`src/rtl/acc_bank_if.sv`:
```
`default_nettype none
// ============================================================================
// Module      : acc_bank_if
// Description : Request/response bundle between the datapath and acc_bank.
// Revision    : 1.0 - initial release
// ============================================================================
interface acc_bank_if #(
    parameter int WIDTH = 8,
    parameter int SELW  = 2
);
    logic [SELW-1:0]  acc_sel;
    logic             acc_wr;
    logic [WIDTH-1:0] in_data;
    logic             in_carry;
    logic             in_zero;
    logic             push;
    logic             pop;
    logic             clr_err;
    logic [WIDTH-1:0] out_data;
    logic             out_carry;
    logic             out_zero;
    logic             stk_full;
    logic             stk_empty;
    logic             stk_err;

    modport master (
        output acc_sel, acc_wr, in_data, in_carry, in_zero, push, pop, clr_err,
        input  out_data, out_carry, out_zero, stk_full, stk_empty, stk_err
    );

    modport slave (
        input  acc_sel, acc_wr, in_data, in_carry, in_zero, push, pop, clr_err,
        output out_data, out_carry, out_zero, stk_full, stk_empty, stk_err
    );
endinterface
`default_nettype wire

```
`src/rtl/acc_bank.sv`:
```
`default_nettype none
// ============================================================================
// Module      : acc_bank
// Description : NACC accumulators with carry/zero flags and a context stack.
// Revision    : 1.0 - initial release
// ============================================================================
module acc_bank #(
    parameter int WIDTH = 8,
    parameter int NACC  = 4,
    parameter int SELW  = 2,
    parameter int DEPTH = 4
) (
    input  logic       clk,
    input  logic       rst,
    acc_bank_if.slave  bus
);
    localparam int SPW  = $clog2(DEPTH + 1);
    localparam int ENTW = WIDTH + 2;

    logic [WIDTH-1:0] r_acc [NACC];
    logic [NACC-1:0]  r_carry;
    logic [NACC-1:0]  r_zero;
    logic [ENTW-1:0]  r_stk [DEPTH];
    logic [SPW-1:0]   r_sp;
    logic             r_err;

    logic             w_sel_ok;
    logic [ENTW-1:0]  w_cur;
    logic [ENTW-1:0]  w_top;
    logic             w_full;
    logic             w_empty;
    logic             w_push;
    logic             w_pop;
    logic             w_do_push;
    logic             w_do_pop;
    logic             w_err_set;

    // Selects at or beyond NACC match no entry, so they read as zero.
    always_comb begin
        w_sel_ok = 1'b0;
        w_cur    = '0;
        for (int i = 0; i < NACC; i++) begin
            if (bus.acc_sel == SELW'(i)) begin
                w_sel_ok = 1'b1;
                w_cur    = {r_acc[i], r_carry[i], r_zero[i]};
            end
        end
    end

    always_comb begin
        w_top = '0;
        for (int j = 0; j < DEPTH; j++) begin
            if (r_sp == SPW'(j + 1)) begin
                w_top = r_stk[j];
            end
        end
    end

    assign w_full    = (r_sp == SPW'(DEPTH));
    assign w_empty   = (r_sp == '0);
    assign w_push    = bus.push & ~bus.pop;
    assign w_pop     = bus.pop & ~bus.push;
    assign w_do_push = w_sel_ok & w_push & ~w_full;
    assign w_do_pop  = w_sel_ok & w_pop & ~w_empty;
    assign w_err_set = (w_sel_ok & w_push & w_full)
                     | (w_sel_ok & w_pop & w_empty)
                     | (~w_sel_ok & (bus.acc_wr | bus.push | bus.pop));

    assign bus.out_data  = w_cur[ENTW-1:2];
    assign bus.out_carry = w_cur[1];
    assign bus.out_zero  = w_cur[0];
    assign bus.stk_full  = w_full;
    assign bus.stk_empty = w_empty;
    assign bus.stk_err   = r_err;

    // A write in the same cycle as a pop takes priority; the popped entry is dropped.
    always_ff @(posedge clk or negedge rst) begin
        if (!rst) begin
            for (int i = 0; i < NACC; i++) begin
                r_acc[i] <= '0;
            end
            r_carry <= '0;
            r_zero  <= '0;
        end else begin
            for (int i = 0; i < NACC; i++) begin
                if (w_sel_ok && (bus.acc_sel == SELW'(i))) begin
                    if (bus.acc_wr) begin
                        r_acc[i]   <= bus.in_data;
                        r_carry[i] <= bus.in_carry;
                        r_zero[i]  <= bus.in_zero;
                    end else if (w_do_pop) begin
                        {r_acc[i], r_carry[i], r_zero[i]} <= w_top;
                    end
                end
            end
        end
    end

    always_ff @(posedge clk or negedge rst) begin
        if (!rst) begin
            r_sp  <= '0;
            r_err <= 1'b0;
        end else begin
            if (w_do_push) begin
                r_sp <= r_sp + SPW'(1);
            end else if (w_do_pop) begin
                r_sp <= r_sp - SPW'(1);
            end
            if (w_err_set) begin
                r_err <= 1'b1;
            end else if (bus.clr_err) begin
                r_err <= 1'b0;
            end
        end
    end

    // Stack storage carries no reset; entries above sp are never observed.
    always_ff @(posedge clk) begin
        for (int j = 0; j < DEPTH; j++) begin
            if (w_do_push && (r_sp == SPW'(j))) begin
                r_stk[j] <= w_cur;
            end
        end
    end
endmodule
`default_nettype wire

```
`src/flat_wrapper.sv`:
```
// flat-port wrapper written by rule: the top's interface ports become plain ports
module acc_bank_flat 
#(
    parameter int WIDTH = 8,
    parameter int NACC  = 4,
    parameter int SELW  = 2,
    parameter int DEPTH = 4
)
  (clk, rst, bus_acc_sel, bus_acc_wr, bus_in_data, bus_in_carry, bus_in_zero, bus_push, bus_pop, bus_clr_err, bus_out_data, bus_out_carry, bus_out_zero, bus_stk_full, bus_stk_empty, bus_stk_err);
  acc_bank_if #(.WIDTH(WIDTH), .SELW(SELW)) bus_i ();
  input  logic clk;
  input  logic rst;
  input wire logic [$bits(bus_i.acc_sel)-1:0] bus_acc_sel;
  input wire logic [$bits(bus_i.acc_wr)-1:0] bus_acc_wr;
  input wire logic [$bits(bus_i.in_data)-1:0] bus_in_data;
  input wire logic [$bits(bus_i.in_carry)-1:0] bus_in_carry;
  input wire logic [$bits(bus_i.in_zero)-1:0] bus_in_zero;
  input wire logic [$bits(bus_i.push)-1:0] bus_push;
  input wire logic [$bits(bus_i.pop)-1:0] bus_pop;
  input wire logic [$bits(bus_i.clr_err)-1:0] bus_clr_err;
  output wire logic [$bits(bus_i.out_data)-1:0] bus_out_data;
  output wire logic [$bits(bus_i.out_carry)-1:0] bus_out_carry;
  output wire logic [$bits(bus_i.out_zero)-1:0] bus_out_zero;
  output wire logic [$bits(bus_i.stk_full)-1:0] bus_stk_full;
  output wire logic [$bits(bus_i.stk_empty)-1:0] bus_stk_empty;
  output wire logic [$bits(bus_i.stk_err)-1:0] bus_stk_err;
  assign bus_i.acc_sel = bus_acc_sel;
  assign bus_i.acc_wr = bus_acc_wr;
  assign bus_i.in_data = bus_in_data;
  assign bus_i.in_carry = bus_in_carry;
  assign bus_i.in_zero = bus_in_zero;
  assign bus_i.push = bus_push;
  assign bus_i.pop = bus_pop;
  assign bus_i.clr_err = bus_clr_err;
  assign bus_out_data = bus_i.out_data;
  assign bus_out_carry = bus_i.out_carry;
  assign bus_out_zero = bus_i.out_zero;
  assign bus_stk_full = bus_i.stk_full;
  assign bus_stk_empty = bus_i.stk_empty;
  assign bus_stk_err = bus_i.stk_err;
  acc_bank #(.WIDTH(WIDTH), .NACC(NACC), .SELW(SELW), .DEPTH(DEPTH)) u_core (.clk(clk), .rst(rst), .bus(bus_i));
endmodule
```
`config.mk`:
```
export PLATFORM = ihp-sg13g2
export DESIGN_NAME = acc_bank_flat
export DESIGN_NICKNAME = d
export VERILOG_FILES = /design/src/rtl/acc_bank_if.sv /design/src/rtl/acc_bank.sv /design/src/flat_wrapper.sv
export SDC_FILE = /design/constraint.sdc
export NUM_CORES = 1
export LEC_CHECK = 0
export BUFFER_PORTS_ARGS = -buffer_cell sg13g2_buf_2
export CORE_MARGIN = 35
export CORE_UTILIZATION = 38
export CTS_CLUSTER_SIZE = 8
export DETAILED_ROUTE_END_ITERATION = 8
export SYNTH_ARGS = -nofsm -noshare
export SYNTH_HDL_FRONTEND = slang
export SYNTH_SLANG_ARGS = --single-unit
```
`constraint.sdc`:
```
create_clock -name clk -period 2.8 [get_ports clk]
set_clock_uncertainty 0.2 [all_clocks]
set_input_delay 0.14 -clock clk [delete_from_list [all_inputs] [get_ports clk]]
set_output_delay 0.14 -clock clk [all_outputs]
set_load 0.02 [all_outputs]
```
-- After elaboration in Yosys (flattened, before gate mapping)
Memories as Yosys holds them, arrays and structs flattened.
Cells that the tools add are included.
- register bits: 44
- latch bits: 0
- bits in writable memories: 40
- bits in read-only memories: 0
- output and inout bits: 13
- memories kept: 1
- memory list (memory ; depth ; width ; rd ports ; clocked after Yosys merged registers in ; wr ports ; line ; RTL):
    u_core.r_stk ; 4 ; 10 ; 4 ; 0 ; 1 ; acc_bank.sv:23 ; logic [ENTW-1:0] r_stk [DEPTH];
- add/sub/neg operators: 2
- multiply operators: 0
- div/mod/pow operators: 0
- order comparisons: 0
- equality and inequality tests: 7
- shifts and indexed selects: 0
- muxes and demuxes: 39
- bitwise operators: 18
- reduce and logical (&&, ||, !) cells: 20
- operators with widths (cell ; count):
    two-way mux 10 bit ; 11
    OR reduction 10 bit ; 3
    two-way mux 1 bit ; 21
    two-way mux 8 bit ; 2
    bitwise AND 1 bit ; 9
    logical AND 1 bit ; 8
    AND reduction 2 bit ; 4
    == test 3 x 2 -> 1 bit (second input constant) ; 2
    two-way mux 2 bit ; 3
    two-way mux 3 bit ; 2
    nonzero test 2 bit ; 3
    NOT 1 bit ; 5
    == test 2 bit (second input constant) ; 2
    bitwise OR 1 bit ; 4
    adder 3 x 1 -> 3 bit (second input constant) ; 1
    == test 3 x 1 -> 1 bit (second input constant) ; 1
    == test 3 bit (second input constant) ; 1
    logical NOT 3 bit ; 1
    subtractor 3 x 1 -> 3 bit (second input constant) ; 1
    == test 2 x 1 -> 1 bit (second input constant) ; 1
    logical NOT 2 bit ; 1

-- Depth between registers and ports, before layout
Gate-level depths: netlist of the first run.
- word-level depth: 14
- depth in mapped cells: 6
- mapped depth without buffers: 4

-- Worst setup path after synthesis of the first run
OpenSTA, ideal clock, no wires.
- path type: register to register
- from: register u_core.r_sp[0]
- to: register u_core.r_carry[3]
- library setup time: 128 ps
- arrival: 911 ps
- data required time: 2472 ps
- slack: 1562 ps
- stages on the path, launching flop included: 7
- buffers on the path: 2
- clock period less this slack: 1238 ps
- path through: dfrbpq_1 > buf_16 > or3_1 > a21oi_2 > or2_1 > buf_8 > o21ai_1
- longest elaborated chain between the ends: 7
- elaborated cells on any way between the ends: 15
- classes of those cells: eq/ne (4); mux (6); bitwise (2); reduce/logical (3)
- RTL lines (element ; line ; RTL):
    start, declared ; acc_bank.sv:24 ; logic [SPW-1:0] r_sp;
    start signal, assigned ; acc_bank.sv:105 ; r_sp <= r_sp + SPW'(1);
    start signal, assigned ; acc_bank.sv:107 ; r_sp <= r_sp - SPW'(1);
    == test 3 x 1 -> 1 bit ; acc_bank.sv:53 ; if (r_sp == SPW'(j + 1)) begin
    two-way mux 10 bit (4 in series) ; acc_bank.sv:53 ;
    two-way mux 1 bit ; acc_bank.sv:91 ; end else if (w_do_pop) begin
    two-way mux 1 bit ; acc_bank.sv:87 ; if (bus.acc_wr) begin
    end signal, assigned by index ; acc_bank.sv:89 ; r_carry[i] <= bus.in_carry;
    end signal, assigned by index ; acc_bank.sv:92 ; {r_acc[i], r_carry[i], r_zero[i]} <= w_top;
    end, declared ; acc_bank.sv:21 ; logic [NACC-1:0] r_carry;
Several ways; a longest one is shown, not always the timed one. The select of a mux whose other input is x is not followed.
A chain may end at the register's enable or synchronous reset.

-- Worst setup path after layout of the first run
- from: register u_core.r_sp[0]
- to: memory u_core.r_stk[3][2] (netlist name)
- longest elaborated chain between the ends: 10
- elaborated cells on any way between the ends: 30
- classes of those cells: eq/ne (4); mux (16); bitwise (2); reduce/logical (8)
- RTL lines (element ; line ; RTL):
    == test 3 bit ; acc_bank.sv:59 ; assign w_full = (r_sp == SPW'(DEPTH));
    NOT 1 bit ; acc_bank.sv:63 ; assign w_do_push = w_sel_ok & w_push & ~w_full;
    bitwise AND 1 bit ; acc_bank.sv:63 ;
    logical AND 1 bit ; acc_bank.sv:120 ; if (w_do_push && (r_sp == SPW'(j))) begin
    two-way mux 1 bit ; acc_bank.sv:120 ;
    two-way mux 1 bit (implied by the code) ; acc_bank.sv:121 ; r_stk[j] <= w_cur;
    OR reduction 10 bit (no line) ; - ;
    two-way mux 2 bit (no line) / two-way mux 1 bit (equally long branches) (3 in series) ; - ;
    end, declared ; acc_bank.sv:23 ;
Several ways; a longest one is shown, not always the timed one.

==> flow_summary.json, run 1 <==
{
  "antenna_left": 0,
  "htree_levels": 4,
  "layout_commonest_cell": "o21ai_1",
  "n_tap_cell": 0,
  "reg2reg_from": "u_core.r_sp[0]",
  "synth_area_mm2": 0.00756,
  "clkPwrFrac": 0.272,
  "wl_um": 14300,
  "coreArea_mm2": 0.0191,
  "finalSetupViolations": 0,
  "finalHoldViolCount": 0,
  "cts_root_buffer": "buf_8",
  "final-seq-area_mm2": 0.00412,
  "drt_iter0_markers": 119,
  "place_congestion": 0.479,
  "max_cap_viol_count": 0,
  "metal3_length_um": 6810,
  "hold_buffers": 6,
  "antenna_cells": 0,
  "num_vias": 3031,
  "preCtsSetupSlack_ns": 1.03,
  "worstPathRequired_ns": 2.78,
  "fin_nets": 479,
  "switching_share": 0.225,
  "switchingPower_mw": 1.04,
  "criticalPathCategory": "register to register",
  "clk_latency_ns": 0.30,
  "rsz0062_at_grt": "false",
  "crit_family": "buffers and inverters",
  "violations": "fanout limit",
  "drive_above_1_share": 0.110,
  "cts-resized-gates": 0,
  "placed_cells": 436,
  "start_util": 0.395,
  "wl_metal4_um": 257,
  "min_period_over_period": 0.640,
  "post_drt_wl_per_cell_um": 30.4,
  "critPathCaptureType": "register",
  "grt_max_degree": 17,
  "yosys.area.top_type": "dfrbpq_1",
  "worst_pin_slew_ns": 0.487,
  "cp_max_fo": 8,
  "syn_area_per_cell_um2": 21.3,
  "most-common-layout-cells": "o21ai_1 (91), dfrbpq_1 (84), mux2_1 (50)",
  "crit_path_top_delay_cell": "nor2b_1",
  "leakagePower_nw": 705,
  "critPathBufInv": 4,
  "dieArea_mm2": 0.0446,
  "cts_setup_buffers": 0,
  "path_common_cell": "buf_1",
  "synth-seq-cells": 84,
  "stdcell_count": 471,
  "gr-total-overflow": 0,
  "final-max-slew-violation-count": 0,
  "final_core_util": 0.465,
  "power_frac_comb": 0.203,
  "peakVddDrop_uv": 5570,
  "dieWidth_um": 211,
  "cts_tree": "done",
  "synth.yosys.seq_area_share": 0.544,
  "route.detailed.drc": 0,
  "ys_types": 29,
  "via_per_inst": 6.44,
  "start_kind": "register",
  "antenna_found_initial": 0,
  "clock_tree.buffer_depth": 2,
  "setup_slack_ns": 1.01,
  "cts.sinks": 84,
  "port_buffers": 30,
  "synth_warnings": 1,
  "hp-start": "bus_in_data[2]",
  "period_needed_ns": 1.79,
  "numCtsBuffers": 17,
  "drtPass1Iterations": 4,
  "rrSetupSlack_ns": 1.01,
  "n_fill_cell": 1080,
  "crit_chain": "buf_1, buf_1, inv_1, nor2_1, nor2b_1, buf_1, mux2_1",
  "fanout_violations": 1,
  "status": "finished, violations left",
  "grt_pass1_wl_um": 22000,
  "grt_pass1_vias": 3241,
  "area_delta_synth_final_pct": 17.6,
  "die_h_um": 211,
  "ys_dominant_reg_cell": "dfrbpq_1",
  "intPower_mw": 3.59,
  "cp.arrival_ns": 1.77,
  "top_layer": "Metal4",
  "relSlewSlack": 0.806,
  "path_clk_slew_ns": 0.03,
  "rows": 36,
  "synth_top_area_frac": 0.544,
  "min_path_type": "input pin to register",
  "pwr-share-seq": 0.525,
  "power_density_mw_per_mm2": 520,
  "yosys-top-cells-area": "dfrbpq_1 (54%), mux2_1 (12%), o21ai_1 (11%)",
  "fmax_mhz": 558,
  "max_stage_delay_ns": 0.31,
  "netlist_instances": 355,
  "multi_input_area_mm2": 0.00301,
  "grt_use_total": 0.0432,
  "dpl.hpwl_um": 10700,
  "cp-startpoint": "u_core.r_sp[0]",
  "io-pin-count": 31,
  "setup_tns_ns": 0,
  "metal2_length_um": 7250
}
synthesized netlist by cell type (2+ instances only):
library cell	n
nor3_1	2
o21ai_1	91
or2_1	6
mux4_1	10
nor2_1	7
and3_1	10
a221oi_1	11
buf_8	9
nor2b_1	2
nand2_1	14
nand2b_1	14
inv_1	4
buf_4	3
buf_1	4
dfrbpq_1	84
buf_2	8
a21oi_1	4
and2_1	11
nor2b_2	2
mux2_1	50
logic make-up (layout without fill, tap and decap cells):
| logic type | Yosys count | after routing | synth area share |
|---|---|---|---|
| simple gates | 70 | 70 | 0.0854 |
| compound gates | 109 | 109 | 0.140 |
| other cells | 1 | 40 | 0.000960 |
| mux | 60 | 60 | 0.170 |
| buf+inv | 30 | 107 | 0.0571 |
| xor+xnor | 1 | 1 | 0.00192 |
| flops | 84 | 84 | 0.544 |
per-layer routing:
layer,up-vias,global-route usage
Metal1,1551,-
Metal2,1419,0.0999
Metal3,61,0.0752
Metal4,0,0
Metal5,-,0
worst reg2reg max path, stage by stage, from the launching register on:
cell      delay, ns
dfrbpq_1       0.19
buf_1          0.15
buf_1          0.20
inv_1          0.08
nor2_1         0.10
nor2b_1        0.31
buf_1          0.24
mux2_1         0.20
worst paths after layout:
check	to	cells past startpoint
max	u_core.r_stk[3][2]	7
min	u_core.r_acc[26]	4
max reg2reg	u_core.r_stk[3][2]	7
min reg2reg	u_core.r_acc[14]	2
max in group asynchronous	u_core.r_acc[25]	5
min in group asynchronous	u_core.r_acc[20]	2
per-stage QoR:
| stage | instance area, µm² | power (mW) | hold slack [ns] |
|---|---|---|---|
| 3_3_place_gp | 7980 | 3.36 | 0.0780 |
| 6_report | 8900 | 4.63 | 0.0893 |
| 4_1_cts | 8900 | 4.66 | 0.0798 |
| 3_5_place_dp | 7980 | 3.38 | 0.0855 |
| 5_1_grt | 8900 | 4.82 | 0.105 |
| 2_1_floorplan | 7850 | 3.14 | 0.0370 |
power groups by stage:
stage	Clock, mW	Combinational, mW	Sequential [mW]
finish	1.26	0.942	2.43
global route	1.32	1.04	2.47
CTS	1.28	0.950	2.43
detailed placement	0	0.932	2.45
global placement	0	0.920	2.44
floorplan	0	0.752	2.39
sequential cells by signal (all words and copies together), names as in the netlist:
| name | cells |
|---|---|
| u_core.r_sp | 3 |
| u_core.r_acc | 32 |
| u_core.r_stk | 40 |
| u_core.r_carry | 4 |
| u_core.r_zero | 4 |
| u_core.bus.stk_err | 1 |
cell type report:
| type | count | area share |
|---|---|---|
| flip-flops and latches | 84 | 0.463 |
| tie cells | 40 | 0.0326 |
| inverters | 5 | 0.00326 |
| clock buffers | 17 | 0.0842 |
| multi-input cells | 240 | 0.338 |
| repair buffers | 73 | 0.0718 |
| clock inverters | 12 | 0.00734 |
(Power assumes the default switching activity.)
==> run 2, diff against run 1 <==
clock period = 1.8 ns   (was 2.8 ns; I/O delays follow)
==> run 2 against run 1 <==
Compared with the run above: the run still ends with fanout limit unresolved; sequential share of layout area is 0.37 points lower; sequential cell count did not move; sequential power up 56%; register-to-register slack got worse by 0.78 ns; non-clock buffer count rose by 7; global-route usage barely moved; core utilization grew 0.37 points; largest cell class unchanged.
==> flow_summary.json, run 2 (synthesis results as in run 1) <==
{
  "p_total_mw": 7.20,
  "gr-total-overflow": 0,
  "fin_nets": 486,
  "path_clk_slew_ns": 0.03,
  "drt_iter0_markers": 153,
  "via_per_inst": 6.30,
  "wl_um": 14200,
  "cts-resized-gates": 0,
  "hp-start": "bus_in_data[3]",
  "place_congestion": 0.482,
  "finalHoldViolCount": 0,
  "rr_endpoint": "u_core.r_acc[28]",
  "leakagePower_nw": 698,
  "post_drt_wl_per_cell_um": 29.8,
  "final_core_util": 0.469,
  "coreArea_mm2": 0.0191,
  "peakVddDrop_uv": 12900,
  "hold_slack_ns": 0.0366,
  "metal2_length_um": 7390,
  "critPathCaptureType": "register",
  "htree_levels": 4,
  "antenna_cells": 0,
  "cts.sinks": 84,
  "top_layer": "Metal4",
  "grt_pass1_vias": 3196,
  "n_tap_cell": 0,
  "start_kind": "input pin",
  "wl_metal4_um": 278,
  "port_buffers": 30,
  "largestRegisters": "u_core.r_stk x40, u_core.r_acc x32",
  "rrSetupSlack_ns": 0.23,
  "grt_max_degree": 17,
  "cp.arrival_ns": 1.71,
  "ff2ff_path_depth": 5,
  "worst_pin_slew_ns": 0.404,
  "relSlewSlack": 0.839,
  "min_path_type": "input pin to register",
  "cp_max_fo": 4,
  "most-common-layout-cells": "o21ai_1 (91), dfrbpq_1 (84), mux2_1 (50)",
  "rows": 36,
  "pwr-share-seq": 0.526,
  "worstPathRequired_ns": 1.78,
  "dpl.hpwl_um": 10800,
  "intPower_mw": 5.59,
  "antenna_left": 0,
  "dieWidth_um": 211,
  "criticalPathCategory": "input pin to register",
  "violations": "fanout limit",
  "largest_register_ffs": 40,
  "status": "finished, violations left",
  "cts_tree": "done",
  "reg2reg_from": "u_core.r_sp[1]",
  "drtPass1Iterations": 4,
  "clkPwrFrac": 0.271,
  "finalSetupViolations": 0,
  "final-max-slew-violation-count": 0,
  "metal3_length_um": 6570,
  "hold_end": "u_core.r_acc[19]",
  "max_cap_viol_count": 0,
  "period_needed_ns": 1.73,
  "switching_share": 0.223,
  "dieArea_mm2": 0.0446,
  "clock_tree.buffer_depth": 2,
  "area_delta_synth_final_pct": 18.6,
  "setup_tns_ns": 0,
  "antenna_found_initial": 0,
  "power_density_mw_per_mm2": 803,
  "fmax_mhz": 579,
  "fanout_violations": 1,
  "power_frac_comb": 0.203,
  "route.detailed.drc": 0,
  "numCtsBuffers": 17,
  "start_util": 0.395,
  "rsz0062_at_grt": "false",
  "drive_above_1_share": 0.115,
  "grt_pass1_wl_um": 21900,
  "cts_root_buffer": "buf_8",
  "io-pin-count": 31,
  "regMostFlops": "u_core.r_stk",
  "min_period_over_period": 0.960,
  "clk_latency_ns": 0.29,
  "switchingPower_mw": 1.61,
  "layout_commonest_cell": "o21ai_1",
  "num_vias": 3010,
  "hold_depth": 4,
  "grt_use_total": 0.0429,
  "die_h_um": 211
}
[run 2: cell count changes in the layout (fill, tap and decap cells not counted), sizes merged]
cell / previous run / this run
dlygate4sd3: 6 / 7
buf: 84 / 90
[run 2: cell type report]
type                            count  area [µm²]
Clock inverter                     12        65.3
Clock buffer                       17         749
Sequential cell                    84        4120
Fill cell                        1083       10200
Tie cell                           40         290
Inverter                            5        29.0
Timing Repair Buffer               80         709
Multi-Input combinational cell    240        3010
[run 2: worst max path at each step]
stage | slack [ns] | end | cells after the start | from
after floorplan | 0.56 | u_core.r_carry[3] | 6 | u_core.r_sp[0]
after global placement | 0.31 | u_core.r_acc[4] | 5 | u_core.r_sp[1]
after detailed placement | 0.25 | u_core.r_acc[4] | 5 | u_core.r_sp[1]
after CTS | 0.11 | u_core.r_sp[2] | 7 | bus_push
after global routing | 0.04 | u_core.r_sp[2] | 7 | bus_push
final | 0.07 | u_core.r_sp[2] | 7 | bus_push
[run 2: timing repair]
action	4_1_cts	5_1_grt
endpoints found under the hold margin	7	0
hold buffers	7	0
setup buffers	0	0
[run 2: layer usage]
metal   global-route usage  vias up
Metal4            0.000288        0
Metal1                   -     1558
Metal5                   0        -
Metal2               0.101     1399
Metal3              0.0729       53
[run 2: power by group through the flow]
stage | registers [mW] | logic (mW) | clock network (mW)
CTS | 3.79 | 1.48 | 1.98
global route | 3.84 | 1.62 | 2.05
finish | 3.79 | 1.46 | 1.95
detailed placement | 3.81 | 1.45 | 0
floorplan | 3.72 | 1.17 | 0
global placement | 3.79 | 1.42 | 0
[run 2: critical path, cell delays in order]
cell	delay [ns]
dlygate4sd3_1	0.35
buf_2	0.09
nor2b_2	0.11
dlygate4sd3_1	0.42
nand2_1	0.10
a221oi_1	0.15
dlygate4sd3_1	0.39
[run 2: per-stage QoR]
step                      cell area, µm²  instances  setup WS [ns]
after global routing                8970        478         0.0413
after global placement              8040        442          0.314
after CTS                           8970        478          0.115
final                               8970        478         0.0718
after detailed placement            8040        442          0.247
after floorplan                     7850        394          0.562
==> run 3, diff against run 2 <==
CORE_UTILIZATION = 45   (was 38)
CTS_CLUSTER_DIAMETER = 40   (was default)
clock period = 1.79 ns   (was 1.8 ns; I/O delays follow)
==> run 3 against run 2 <==
Compared with the run above: the flow finishes with violations (hold timing, fanout limit); clock power fell by 38%; critical path depth rose by 1; sequential cell count did not move; via count rose by 1.6%; global-route usage rose by 0.56 points; count of clock-buffer cells in the layout did not move; register-to-register slack got worse by 0.02 ns; largest cell class unchanged; highest routed layer is now Metal5.
==> flow_summary.json, run 3 (synthesis results as in run 1) <==
{
  "crit_chain": "dlygate4sd3_1, buf_2, nor2b_2, dlygate4sd3_1, and2_1, a21oi_1, o21ai_1, dlygate4sd3_1",
  "grt_pass1_wl_um": 21800,
  "place_congestion": 0.493,
  "antenna_cells": 0,
  "crit_path_top_delay_cell": "dlygate4sd3_1",
  "p_total_mw": 6.50,
  "regMostFlops": "u_core.r_stk",
  "fanout_violations": 1,
  "cts.sinks": 84,
  "period_needed_ns": 1.68,
  "max_cap_viol_count": 0,
  "cp_max_fo": 4,
  "coreArea_mm2": 0.0161,
  "finalHoldViolCount": 2,
  "worstPathRequired_ns": 1.81,
  "drive_above_1_share": 0.121,
  "fmax_mhz": 597,
  "drt_iter0_markers": 114,
  "stdcell_count": 487,
  "via_per_inst": 6.28,
  "power_density_mw_per_mm2": 744,
  "gr-total-overflow": 0,
  "area_delta_synth_final_pct": 15.5,
  "status": "finished, violations left",
  "fin_nets": 495,
  "dieWidth_um": 200,
  "setup_slack_ns": 0.115,
  "antenna_left": 0,
  "cts_root_buffer": "buf_4",
  "grt_max_degree": 17,
  "layout_commonest_cell": "o21ai_1",
  "cts-resized-gates": 0,
  "post_drt_wl_per_cell_um": 28.9,
  "dieArea_mm2": 0.0399,
  "min_period_over_period": 0.936,
  "placed_cells": 445,
  "relSlewSlack": 0.837,
  "critPathCaptureType": "register",
  "peakVddDrop_uv": 6300,
  "rsz0062_at_grt": "false",
  "path_clk_slew_ns": 0.04,
  "drtPass1Iterations": 4,
  "largestRegisters": "u_core.r_stk x40, u_core.r_acc x32",
  "wl_metal4_um": 183,
  "criticalPathCategory": "input pin to register",
  "antenna_found_initial": 0,
  "worst_pin_slew_ns": 0.410,
  "preCtsSetupSlack_ns": 0.230,
  "rrSetupSlack_ns": 0.21,
  "num_vias": 3059,
  "rows": 33,
  "path_common_cell": "dlygate4sd3_1",
  "hold_slack_ns": -0.00756,
  "cts_tree": "done",
  "port_buffers": 30,
  "violations": "hold timing, fanout limit",
  "die_h_um": 200,
  "htree_levels": 4,
  "most-common-layout-cells": "o21ai_1 (91), dfrbpq_1 (84), mux2_1 (50)",
  "leakagePower_nw": 511,
  "largest_register_ffs": 40,
  "clk_latency_ns": 0.34,
  "min_path_type": "input pin to register",
  "metal2_length_um": 7460,
  "metal3_length_um": 6420,
  "start_kind": "input pin",
  "wl_um": 14100,
  "cts_setup_buffers": 0,
  "route.detailed.drc": 0,
  "start_util": 0.470,
  "numCtsBuffers": 17,
  "clock_tree.buffer_depth": 2,
  "io-pin-count": 31,
  "final-max-slew-violation-count": 0,
  "finalSetupViolations": 0,
  "setup_tns_ns": 0,
  "cp.arrival_ns": 1.70,
  "dpl.hpwl_um": 10500,
  "grt_use_total": 0.0485,
  "n_tap_cell": 0,
  "grt_pass1_vias": 3229,
  "max_stage_delay_ns": 0.42
}
## run 3: layer usage
layer   vias to the layer above  GRT usage  part of all wire
Metal5                        -          0            0.0014
Metal4                        6   0.000885             0.013
Metal3                       46     0.0788              0.46
Metal2                     1429      0.118              0.53
Metal1                     1578          -                 -
## run 3: worst paths after layout
| path | startpoint | end | depth (start not counted) |
|---|---|---|---|
| hold reg to reg | u_core.r_acc[3] | u_core.r_acc[3] | 2 |
| hold / removal | bus_acc_wr | u_core.r_acc[7] | 4 |
| setup / recovery | bus_push | u_core.bus.stk_err | 8 |
| min in group asynchronous | rst | u_core.r_acc[29] | 2 |
| setup reg to reg | u_core.r_sp[0] | u_core.r_acc[30] | 6 |
| max in group asynchronous | rst | u_core.r_zero[1] | 4 |
## run 3: critical path, delay by kind of cell
| family | cells | cell delay (ns) |
|---|---|---|
| AO/OA/AOI/OAI | 2 | 0.14 |
| AND/OR/NAND/NOR | 2 | 0.23 |
| buffers and inverters | 4 | 1.25 |
## run 3: final cells by class
| cell class | instances | area (µm²) |
|---|---|---|
| clock buffers | 17 | 392 |
| tie cells | 40 | 290 |
| clock inverters | 12 | 65.3 |
| repair buffers | 89 | 831 |
| inverters | 5 | 29.0 |
| multi-input cells | 240 | 3010 |
| flip-flops and latches | 84 | 4120 |
| fillers | 882 | 7380 |
## run 3: what timing repair did
item / 4_1_cts / 5_1_grt
hold buffers: 13 / 0
endpoints found under the setup margin: 0 / 0
endpoints found under the hold margin: 28 / 0
## run 3: stage by stage
| stage | cell area (µm²) | util |
|---|---|---|
| after floorplan | 7850 | - |
| final | 8730 | 0.542 |
| after global placement | 8060 | 0.501 |
| after global routing | 8730 | 0.542 |
| after CTS | 8730 | 0.542 |
| after detailed placement | 8060 | 0.501 |
## run 3: power by group
group | internal [mW] | switching, mW
clock network | 0.695 | 0.507
logic | 0.730 | 0.746
registers | 3.54 | 0.274
total | 4.97 | 1.53
